**src/rtl/adc_pkg.sv**
```systemverilog
// Shared definitions for the flash-ADC conversion controller: FSM states and
// the code, result and bubble-counter widths.
package adc_pkg;

    localparam int CODE_W = 15;
    localparam int RES_W  = 4;
    localparam int BCNT_W = 8;

    typedef enum logic [2:0] {
        ST_IDLE,
        ST_SETTLE,
        ST_CAPTURE,
        ST_ACCUM,
        ST_HOLD
    } adc_state_t;

endpackage

```
**src/rtl/adc_therm_ones_count.sv**
```systemverilog
// Bubble-tolerant thermometer encoder: counts the ones in the comparator code
// and flags whether the code is a clean 2^n-1 pattern.
module adc_therm_ones_count
    import adc_pkg::*;
(
    input  logic [CODE_W-1:0] code,
    output logic [RES_W-1:0]  ones,
    output logic              therm_ok
);

    logic [CODE_W-1:0] code_inc;

    always_comb begin
        ones = '0;
        for (int i = 0; i < CODE_W; i++) begin
            ones = ones + RES_W'(code[i]);
        end
    end

    // A clean thermometer code has no carry overlap with itself plus one.
    assign code_inc = code + CODE_W'(1);
    assign therm_ok = ~|(code & code_inc);

endmodule

```
**src/rtl/adc_conv_ctrl.sv**
```systemverilog
// Conversion controller for a 15-comparator flash ADC: settles, latches and
// averages 2^AVG_LOG2 samples per result, with bubble detection and counting.
module adc_conv_ctrl
    import adc_pkg::*;
#(
    parameter int SETTLE_CYC = 3,
    parameter int AVG_LOG2   = 2
) (
    input  logic              clk,
    input  logic              rst_n,
    input  logic              start,
    input  logic              continuous,
    input  logic [CODE_W-1:0] ith,
    output logic              sample_en,
    output logic              comp_latch,
    output logic [RES_W-1:0]  data_out,
    output logic              data_valid,
    input  logic              data_ready,
    output logic              busy,
    output logic              bubble_err,
    output logic [BCNT_W-1:0] bubble_cnt
);

    localparam int ACC_W = RES_W + AVG_LOG2;
    localparam int CNT_W = AVG_LOG2 + 1;
    localparam logic [CNT_W-1:0] LAST_SAMPLE = CNT_W'((1 << AVG_LOG2) - 1);
    localparam logic [3:0]       SETTLE_LAST = 4'(SETTLE_CYC - 1);

    adc_state_t        state;
    adc_state_t        state_next;
    logic              clr_acc;
    logic              handshake;
    logic [3:0]        settle_cnt;
    logic [CNT_W-1:0]  sample_cnt;
    logic [ACC_W-1:0]  acc;
    logic [ACC_W-1:0]  acc_sum;
    logic [CODE_W-1:0] ith_q;
    logic [RES_W-1:0]  ones;
    logic              therm_ok;

    adc_therm_ones_count u_ones (
        .code     (ith_q),
        .ones     (ones),
        .therm_ok (therm_ok)
    );

    assign handshake  = data_valid && data_ready;
    assign acc_sum    = acc + ACC_W'(ones);
    assign sample_en  = (state == ST_SETTLE);
    assign comp_latch = (state == ST_CAPTURE);
    assign busy       = (state != ST_IDLE);

    always_ff @(posedge clk) begin
        if (!rst_n) begin
            state <= ST_IDLE;
        end else begin
            state <= state_next;
        end
    end

    always_comb begin
        state_next = state;
        clr_acc    = 1'b0;
        case (state)
            ST_IDLE: begin
                if (start) begin
                    state_next = ST_SETTLE;
                    clr_acc    = 1'b1;
                end
            end
            ST_SETTLE: begin
                if (settle_cnt == SETTLE_LAST) begin
                    state_next = ST_CAPTURE;
                end
            end
            ST_CAPTURE: begin
                state_next = ST_ACCUM;
            end
            ST_ACCUM: begin
                if (sample_cnt == LAST_SAMPLE) begin
                    state_next = ST_HOLD;
                end else begin
                    state_next = ST_SETTLE;
                end
            end
            ST_HOLD: begin
                if (handshake) begin
                    if (continuous) begin
                        state_next = ST_SETTLE;
                        clr_acc    = 1'b1;
                    end else begin
                        state_next = ST_IDLE;
                    end
                end
            end
            default: begin
                state_next = ST_IDLE;
            end
        endcase
    end

    // Settle timer runs only while staying in SETTLE, so every entry starts from zero.
    always_ff @(posedge clk) begin
        if (!rst_n) begin
            settle_cnt <= '0;
        end else if (state == ST_SETTLE && state_next == ST_SETTLE) begin
            settle_cnt <= settle_cnt + 4'd1;
        end else begin
            settle_cnt <= '0;
        end
    end

    always_ff @(posedge clk) begin
        if (!rst_n) begin
            sample_cnt <= '0;
            acc        <= '0;
            ith_q      <= '0;
            data_out   <= '0;
            data_valid <= 1'b0;
            bubble_err <= 1'b0;
            bubble_cnt <= '0;
        end else begin
            if (clr_acc) begin
                sample_cnt <= '0;
                acc        <= '0;
            end
            if (state == ST_CAPTURE) begin
                ith_q <= ith;
            end
            if (state == ST_ACCUM) begin
                acc        <= acc_sum;
                sample_cnt <= sample_cnt + CNT_W'(1);
                if (!therm_ok) begin
                    bubble_err <= 1'b1;
                    if (bubble_cnt != '1) begin
                        bubble_cnt <= bubble_cnt + BCNT_W'(1);
                    end
                end
                if (state_next == ST_HOLD) begin
                    data_out <= RES_W'(acc_sum >> AVG_LOG2);
                end
            end
            // Valid rises one cycle into HOLD and drops on the handshake edge.
            data_valid <= (state == ST_HOLD) && (state_next == ST_HOLD);
        end
    end

endmodule

```
**config.mk**
```make
export PLATFORM = ihp-sg13g2
export DESIGN_NAME = adc_conv_ctrl
export DESIGN_NICKNAME = d
export VERILOG_FILES = /design/src/rtl/adc_pkg.sv /design/src/rtl/adc_therm_ones_count.sv /design/src/rtl/adc_conv_ctrl.sv
export SDC_FILE = /design/constraint.sdc
export NUM_CORES = 1
export LEC_CHECK = 0
export BUFFER_PORTS_ARGS = -buffer_cell sg13g2_buf_2
export CAP_MARGIN = 10
export CORE_ASPECT_RATIO = 0.6
export CORE_MARGIN = 20
export CORE_UTILIZATION = 63
export DETAILED_ROUTE_END_ITERATION = 10
export PLACE_DENSITY = 0.94
export RECOVER_POWER = 25
export SLEW_MARGIN = 15
export SYNTH_ARGS = -nofsm -noshare
export SYNTH_HDL_FRONTEND = slang
export SYNTH_HIERARCHICAL = 1
export SYNTH_SLANG_ARGS = --single-unit
```
**constraint.sdc**
```tcl
create_clock -name clk -period 6.2 [get_ports clk]
set_clock_uncertainty 0.1 [all_clocks]
set_input_delay 0.31 -clock clk [delete_from_list [all_inputs] [get_ports clk]]
set_output_delay 0.31 -clock clk [all_outputs]
set_load 0.005 [all_outputs]
```
==> results of run 1 <==
## flip-flops by register name, indices dropped and copies added, names as in the netlist
name	cells
acc	6
bubble_cnt	8
bubble_err	1
data_out	4
data_valid	1
ith_q	15
sample_cnt	3
settle_cnt	4
state	3
## logic make-up after synthesis
family | after synthesis
flops | 45
compound gates | 67
mux | 4
buf+inv | 30
simple gates | 195
other cells | 1
xor+xnor | 32
## per-stage QoR
stage	setup slack (ps)	utilization (%)
global route	3000	75.6
detailed placement	3280	74.1
finish	3270	75.6
floorplan	3650	-
global placement	3540	74.1
CTS	3270	75.9
## power groups by stage
| stage | registers, uW | clock network, uW | logic (uW) |
|---|---|---|---|
| finish | 394 | 119 | 21.2 |
| global placement | 399 | 0 | 19.7 |
| global route | 394 | 132 | 23.5 |
| floorplan | 399 | 0 | 13.2 |
| CTS | 394 | 122 | 20.5 |
| detailed placement | 399 | 0 | 20.3 |
## layout by cell type (no fill, tap or decap), types with 6 or more instances in the layout
| cell type | count |
|---|---|
| and3_1 | 6 |
| tiehi | 45 |
| buf_4 | 9 |
| buf_2 | 23 |
| buf_1 | 31 |
| nand4_1 | 15 |
| and2_1 | 6 |
| dfrbpq_1 | 45 |
| or4_1 | 6 |
| inv_1 | 16 |
| nand3_1 | 25 |
| xnor2_1 | 20 |
| nor3_1 | 6 |
| nor2_1 | 37 |
| nand2_1 | 41 |
| o21ai_1 | 22 |
| nand2b_1 | 27 |
| xor2_1 | 12 |
| a21oi_1 | 35 |
| nand3b_1 | 11 |
## how the worst max path moves through the flow
stage	start	endpoint	slack, ps	depth (start not counted)
4_1_cts	ith_q[3]	acc[5]	3270	14
3_3_place_gp	ith_q[3]	data_out[3]	3540	14
2_1_floorplan	ith_q[3]	data_out[3]	3650	15
3_5_place_dp	ith_q[3]	acc[5]	3280	14
5_1_grt	ith_q[3]	acc[5]	3000	14
6_report	ith_q[3]	acc[5]	3270	14
## metal layers
layer / GRT usage [%] / vias to the layer above / routed length (um)
Metal5: 0 / - / 0
Metal4: 0 / 0 / 499
Metal3: 12.2 / 122 / 4490
Metal2: 20.3 / 1247 / 5150
Metal1: - / 1468 / -
## area by class of cell
class                           instances  area (um2)
Multi-Input combinational cell        298        2970
Sequential cell                        45        2200
Fill cell                             364        1990
Timing Repair Buffer                   54         434
Tie cell                               45         327
Clock buffer                            9         131
Inverter                               14        88.9
Clock inverter                          3        16.3
## critical path, cell delays in order (launching register included)
cell and delay [ps]:
dfrbpq_1 260, xnor2_1 130, xnor2_1 160, xor2_1 300
mux2_1 260, o21ai_1 190, nand3_1 180, a221oi_1 200
nor3_2 90, xnor2_1 200, nand4_1 150, and4_1 130
and3_1 160, or4_1 240, nand3_1 50
==> out/results.md, run 1 <==
## CTS
• clock root buffer master: buf_4
• clock input transition at the sequential cells of the worst setup and hold paths: 50 ps
• # hold bufs at CTS: 0
• number of buffers created by CTS: 9
• setup repair bufs after CTS: 0
• cts repair resizes: 0
• CTS tree: done
• CTS Sinks: 45
• Worst-Skew Late Latency: 230 ps
• CTS HTree Levels: 3
• buffer depth of the longest clock path: 2

## Outcome
• outcome: finished, final reports clean

## Pwr
• proportion of power drawn by the clock network: 22.3%
• Worst VDD drop: 1.28 mV
• Comb pwr share: 4.0%
• P_int: 455 uW
• overall power: 534 uW
• switching power: 78.7 uW
• proportion of power drawn by flip-flops and latches: 73.8%
• switching power as a share of total power: 14.7%
• total power density per cell area: 86.5 nW/um2
• total leakage power: 0.155 uW

## Worst hold path
• Min-Delay Path Depth: 3
• path class of the lowest-slack min-delay path: input pin to flip-flop
• endpoint of the worst hold path: ith_q[0]
• min-delay src: ith[0]

## Global routing
• pin count of the biggest net entering global routing: 9
• number of global-route vias before repair: 2692
• first-pass GRT wire length: 16500 um
• initial antenna violation count: 0
• sum of overflow across all layers after global routing: 0
• Global Route Usage Sum: 7.85%

## Synth
• fraction of the mapped netlist area in compound gates: 11.7%
• xor and xnor area share after synthesis: 8.49%
• Synth area leader: dfrbpq_1
• sequential cell area fraction in the yosys report: 40.3%
• cell types with the largest area share after synthesis: dfrbpq_1, a21oi_1, nand2_1, xnor2_1, nor2_1
• Post-Syn Area: 5470 um2
• number of cells produced by synthesis: 374
• simple-gate area share of the yosys netlist: 32.8%
• proportion of synthesized area in mux cells: 1.36%
• count of yosys warnings during synthesis: 4
• fraction of post-synthesis cell area in the top cell type by area: 40.3%
• combinational family with the most area after synthesis: simple AND/OR/NAND/NOR gates
• post-synthesis cell type count: 34
• count leader, synth: dfrbpq_1
• main flop type after synthesis: dfrbpq_1
• Mapped Avg Cell Area: 14.6 um2
• most common library cells after synthesis: dfrbpq_1, nand2_1, nor2_1, a21oi_1, nand2b_1
• Seq cells post-synth: 45

## Drt
• final routed wirelength across all metal layers: 10100 um
• 1st-iter DRT viols: 174
• via count: 2837
• # DRC: 0
• Detailed Routing Iterations Pass 1: 5
• vias per cell: 6.06
• DR WL/cell: 21.7 um
• antenna violation net count after detailed routing: 0

## Cells and area
• count of placed standard cells in the final layout, fillers left out: 468
• net total in the final layout: 487
• share of layout cells above drive strength 1: 8.55%
• Final Instance Area: 6170 um2
• Syn-to-layout area delta: 12.9%
• antenna cells: 0

## Setup path
• slack of the worst reg-to-reg path: 3270 ps
• arrival time of the worst setup path: 2940 ps
• critical path peak fanout: 8
• Critical Path RT: 6210 ps
• Crit Path Category: flip-flop to flip-flop
• cells on worst reg2reg path: 14
• type of element launching the critical path: flip-flop
• type of element capturing the critical path: flip-flop
• origin of the critical flop-to-flop path: ith_q[3]
• endpoint of the worst-slack reg-to-reg timing path: acc[5]

## Job
• Max-Cap Viols: 0

## Timing
• Final Max Tran Viols: 0
• setup violators final: 0
• slew margin rel.: 82.6%
• post-route fraction of the period consumed by the critical path: 47.3%
• worst-case hold slack: 148 ps
• Worst Tran Pin Value: 437 ps
• unrepaired setup endpoints after global routing: false
• final total negative setup slack: 0 ps
• max-fanout violation count: 0
• achievable clock frequency: 341 MHz
• post-route minimum period: 2930 ps
• count of endpoints failing hold in the final timing report: 0

## Floorplan
• vertical die dimension: 112 um
• total I/O pin count: 37
• number of rows in the core area: 18
• die outline area: 18000 um2
• number of tapcells: 0
• chip width: 160 um
• Initial Util: 67.0%
• Placeable Area: 8160 um2

## Placement
• Final GP Congestion: 0.508
• HPWL reported at the end of detailed placement: 8140 um
• count of buffers from port buffering: 36
• number of cells in the design after placement: 456
• Area after DPL: 6050 um2

Power figures use the tool's default switching activity.
==> run 2: changes to the inputs <==
Settings changed: CORE_UTILIZATION 63 to 59, PLACE_DENSITY 0.94 to 0.9.
Clock period 6.2 ns to 2.7 ns, I/O delays scaled along.
==> run 2 against run 1 <==
Against the previous run:
- global-route usage shrank 0.36 points
- utilization shrank 1.4 points
- first-iteration DRC count grew 26%
- total power grew 130%
- critical path depth grew 2
- sequential power grew 130%
==> out/results.md, run 2 (synthesized netlist as in run 1, its figures left out) <==
## Worst hold path
• path class of the lowest-slack min-delay path: input pin to flip-flop

## Pwr
• Worst VDD drop: 4.43 mV
• total power density per cell area: 190 nW/um2
• total leakage power: 0.182 uW

## Drt
• Detailed Routing Iterations Pass 1: 4
• 1st-iter DRT viols: 219
• final routed wirelength across all metal layers: 10500 um
• vias per cell: 5.83
• # DRC: 0
• antenna violation net count after detailed routing: 0
• DR WL/cell: 20.7 um
• via count: 2951

## Floorplan
• die outline area: 18800 um2
• number of tapcells: 0
• Initial Util: 61.5%
• vertical die dimension: 115 um
• Placeable Area: 8890 um2
• number of rows in the core area: 19
• chip width: 164 um
• total I/O pin count: 37

## Cells and area
• Final Instance Area: 6600 um2
• Largest regs: ith_q: 15 flops, bubble_cnt: 8 flops, acc: 6 flops
• Largest register FFs: 15
• register bank with the most flops: ith_q
• Fill cells: 389
• final cell utilization of the core: 74.2%
• leading cell types in the layout, fill and taps excluded: buf_1, tiehi, nand2_1, dfrbpq_1, nor2_1
• most frequent standard cell in the layout excluding fill and tap cells: buf_1
• share of layout cells above drive strength 1: 9.09%
• count of placed standard cells in the final layout, fillers left out: 506
• Syn-to-layout area delta: 20.7%
• net total in the final layout: 525
• antenna cells: 0

## Timing
• worst-case hold slack: 20.6 ps
• slew margin rel.: 84.0%
• post-route fraction of the period consumed by the critical path: 98.4%
• Worst Slack Setup Final: 42.7 ps
• Worst Tran Pin Value: 401 ps
• max-fanout violation count: 0
• post-route minimum period: 2660 ps
• achievable clock frequency: 376 MHz
• setup violators final: 0
• Final Max Tran Viols: 0
• count of endpoints failing hold in the final timing report: 0

## Setup path
• critical path peak fanout: 5
• Crit Path Category: flip-flop to flip-flop
• type of element launching the critical path: flip-flop
• Critical Path RT: 2710 ps
• type of element capturing the critical path: flip-flop
• arrival time of the worst setup path: 2670 ps

## Placement
• number of cells in the design after placement: 458
• Final GP Congestion: 0.498
• HPWL reported at the end of detailed placement: 7560 um
• Area after DPL: 6070 um2
• count of buffers from port buffering: 36
• Place WS: -30.6 ps

## CTS
• CTS HTree Levels: 3
• CTS tree: done
• Worst-Skew Late Latency: 240 ps
• clock root buffer master: buf_4
• buffer depth of the longest clock path: 2
• clock input transition at the sequential cells of the worst setup and hold paths: 50 ps
• number of buffers created by CTS: 9
• CTS Sinks: 45

## Job
• Max-Cap Viols: 0

## Global routing
• number of global-route vias before repair: 2867
• first-pass GRT wire length: 16400 um
• sum of overflow across all layers after global routing: 0
• pin count of the biggest net entering global routing: 9
• Global Route Usage Sum: 7.50%
• initial antenna violation count: 0

## Outcome
• outcome: finished, final reports clean

## run 2: repair_timing
item                                    CTS  global route
endpoints found under the hold margin    15             0
pin swaps                                 5            15
endpoints found under the setup margin    6             8
resized for setup                         0             7
setup buffers                             6            15
hold buffers                             15             0
## run 2: layer usage
| layer | GRT usage [%] | vias up | routed length [um] | part of all wire (%) |
|---|---|---|---|---|
| Metal5 | 0 | - | 43 | 0.41 |
| Metal3 | 11.8 | 92 | 4370 | 42 |
| Metal2 | 19.2 | 1309 | 5630 | 54 |
| Metal1 | - | 1544 | - | - |
| Metal4 | 0 | 6 | 444 | 4.2 |
## run 2: worst max-delay path, stage by stage (launching register included)
cell and delay, ps:
dfrbpq_2 220, xnor2_1 110, xnor2_1 160, xor2_1 190
buf_1 110, mux2_2 190, o21ai_1 180, nand3_1 170
a221oi_1 190, nor3_2 80, xnor2_1 160, buf_1 120
nand2_1 50, and3_1 110, and3_1 130, or4_1 210
nand3_1 50
## run 2: metrics by stage
step	total power, uW	setup TNS [ps]
2_1_floorplan	947	0
3_3_place_gp	962	0
3_5_place_dp	964	-117
4_1_cts	1250	0
5_1_grt	1290	-696
6_report	1250	0
## run 2: final cells by class
| cell class | count | area, um2 | share of cell area [%] |
|---|---|---|---|
| multi-input cells | 298 | 2980 | 45.1 |
| inverters | 14 | 88.9 | 1.35 |
| repair buffers | 92 | 846 | 12.8 |
| flip-flops and latches | 45 | 2210 | 33.5 |
| clock inverters | 3 | 16.3 | 0.247 |
| clock buffers | 9 | 131 | 1.98 |
| tie cells | 45 | 327 | 4.95 |
## run 2: path summary, 6_finish.rpt
| kind | end | startpoint | depth (start not counted) | slack (ps) |
|---|---|---|---|---|
| hold / removal | state[0] | continuous | 3 | 20 |
| setup reg to reg | acc[3] | ith_q[1] | 16 | 40 |
| setup / recovery | acc[3] | ith_q[1] | 16 | 40 |
| hold reg to reg | settle_cnt[0] | settle_cnt[0] | 1 | 210 |
## run 2: where the power goes
part	internal, uW	switching [uW]
combinational	29.8	33.3
sequential	902	2.60
clock	126	157
total	1060	192
==> run 3: changes to the inputs <==
Settings changed: CELL_PAD_IN_SITES_DETAIL_PLACEMENT set to 1, CELL_PAD_IN_SITES_GLOBAL_PLACEMENT set to 1, CORE_UTILIZATION 59 to 47.
==> run 3 against run 2 <==
Against the previous run:
- sequential power up 0.4%
- critical path depth up 1
- total power up 11%
- highest routed layer is now Metal4
- combinational power down 17%
- cell count down 1.6%
- first-iteration DRC count down 28%
- flip-flop and latch count unchanged
- count of clock-buffer cells in the layout unchanged
- register-to-register slack about the same
- critical path type unchanged
==> out/results.md, run 3 (synthesized netlist as in run 1, its figures left out) <==
## Setup path
• cells on worst reg2reg path: 17
• type of element capturing the critical path: flip-flop
• most used cell, CP: xnor2_1
• slack of the worst reg-to-reg path: 30 ps
• arrival time of the worst setup path: 2610 ps
• type of element launching the critical path: flip-flop
• Worst path slowest cell: mux2_2
• critical path peak fanout: 6
• Crit Path Category: flip-flop to flip-flop
• critical-path cell list: xnor2_1 -> xnor2_1 -> xor2_1 -> buf_2 -> mux2_2 -> o21ai_1 -> buf_2 -> nand3_1 -> a221oi_1 -> nor3_2 -> xnor2_1 -> nand4_1 -> and4_1 -> buf_1 -> a21oi_2 -> or4_1 -> nand3_1
• endpoint of the worst-slack reg-to-reg timing path: data_out[1]
• Worst path max stage delay: 210 ps
• origin of the critical flop-to-flop path: ith_q[3]
• Critical Path RT: 2640 ps

## Cells and area
• share of layout cells above drive strength 1: 11.0%
• final cell utilization of the core: 59.1%
• Largest register FFs: 15
• most frequent standard cell in the layout excluding fill and tap cells: buf_1
• Syn-to-layout area delta: 19.0%
• net total in the final layout: 517
• leading cell types in the layout, fill and taps excluded: buf_1, tiehi, dfrbpq_1, nand2_1, nor2_1
• antenna cells: 0
• Largest regs: ith_q: 15 flops, bubble_cnt: 8 flops, acc: 6 flops
• register bank with the most flops: ith_q

## Timing
• Worst Tran Pin Value: 409 ps
• count of endpoints failing hold in the final timing report: 0
• unrepaired setup endpoints after global routing: true
• Final Max Tran Viols: 0
• achievable clock frequency: 375 MHz
• Worst Slack Setup Final: 31.4 ps
• slew margin rel.: 83.7%
• setup violators final: 0
• post-route fraction of the period consumed by the critical path: 98.8%
• max-fanout violation count: 0
• post-route minimum period: 2670 ps
• worst-case hold slack: 31.6 ps
• final total negative setup slack: 0 ps

## CTS
• CTS Sinks: 45
• Worst-Skew Late Latency: 170 ps
• CTS HTree Levels: 3
• clock input transition at the sequential cells of the worst setup and hold paths: 30 ps
• buffer depth of the longest clock path: 2
• # hold bufs at CTS: 0
• number of buffers created by CTS: 9
• CTS tree: done
• clock root buffer master: buf_8

## Floorplan
• chip width: 179 um
• vertical die dimension: 124 um
• number of tapcells: 0
• die outline area: 22100 um2
• Initial Util: 49.7%
• total I/O pin count: 37
• Placeable Area: 11000 um2
• number of rows in the core area: 21

## Drt
• DR WL/cell: 24.9 um
• Detailed Routing Iterations Pass 1: 4
• via count: 2931
• antenna violation net count after detailed routing: 0
• # DRC: 0
• final routed wirelength across all metal layers: 12400 um
• 1st-iter DRT viols: 158
• vias per cell: 5.89

## Global routing
• number of global-route vias before repair: 3049
• initial antenna violation count: 0
• Most Crowded Layer GR: Metal2
• first-pass GRT wire length: 19400 um
• global routing Metal4 resource utilization: 0%
• pin count of the biggest net entering global routing: 9
• sum of overflow across all layers after global routing: 0
• Global Route Usage Sum: 7.47%
• Metal2 Track Usage GR: 18.7%
• Metal3 capacity usage during global routing: 11.8%

## Worst hold path
• endpoint of the worst hold path: ith_q[12]
• path class of the lowest-slack min-delay path: input pin to flip-flop
• min-delay src: ith[12]
• Min-Delay Path Depth: 3

## Placement
• count of buffers from port buffering: 36
• Place WS: -18.1 ps
• HPWL reported at the end of detailed placement: 9280 um
• Final GP Congestion: 0.495

## Pwr
• total power density per cell area: 214 nW/um2
• overall power: 1390 uW
• Worst VDD drop: 2.56 mV
• total leakage power: 0.246 uW

## Outcome
• outcome: finished, final reports clean

## Job
• Max-Cap Viols: 0

[run 3: cell count changes in the layout (fill, tap and decap cells not counted), sizes merged]
cell / change
buf: +7
dlygate4sd3: -15
[run 3: how the worst max path moves through the flow]
| stage | from | to | depth (start not counted) |
|---|---|---|---|
| 2_1_floorplan | ith_q[3] | data_out[3] | 15 |
| 3_3_place_gp | ith_q[2] | data_out[3] | 15 |
| 3_5_place_dp | ith_q[1] | acc[5] | 15 |
| 4_1_cts | ith_q[2] | acc[4] | 15 |
| 5_1_grt | ith_q[3] | data_out[1] | 17 |
| 6_report | ith_q[3] | data_out[1] | 17 |
[run 3: metal layers]
layer | part of all wire (%) | up-vias | wire length [um]
Metal5 | 0 | - | 0
Metal4 | 1.9 | 0 | 233
Metal3 | 43 | 50 | 5270
Metal2 | 56 | 1352 | 6880
Metal1 | - | 1529 | -
[run 3: critical path: cells and delay by family, from the launching register on]
family                 cells  cell delay [ps]
multiplexers               1              210
AO/OA/AOI/OAI              3              410
flip-flops                 1              180
XOR/XNOR                   4              620
AND/OR/NAND/NOR            6              690
buffers and inverters      3              330
[run 3: metrics by stage]
stage | area (um2) | instances
4_1_cts | 6370 | 480
6_report | 6510 | 498
5_1_grt | 6510 | 498
2_1_floorplan | 5790 | 418
3_3_place_gp | 6110 | 464
3_5_place_dp | 6110 | 464
[run 3: final cells by class]
type	count	area, um2
clock buffer	9	212
clock inverter	3	16.3
fill	818	4500
inverter	14	88.9
multi-input combinational	298	2990
sequential	45	2210
tie	45	327
timing repair buffer	84	670
[run 3: what timing repair did]
item                                    4_1_cts  5_1_grt
setup buffers                                 4       18
pin swaps                                     3       29
endpoints found under the setup margin        5        8
gates resized for setup                       0        9
cloned                                        0        0
hold endpoints to repair                      0        0
[run 3: power breakdown]
group,switching (uW),internal [uW]
Sequential,2.86,906
Combinational,33.5,18.7
Clock,182,249
Total,218,1170
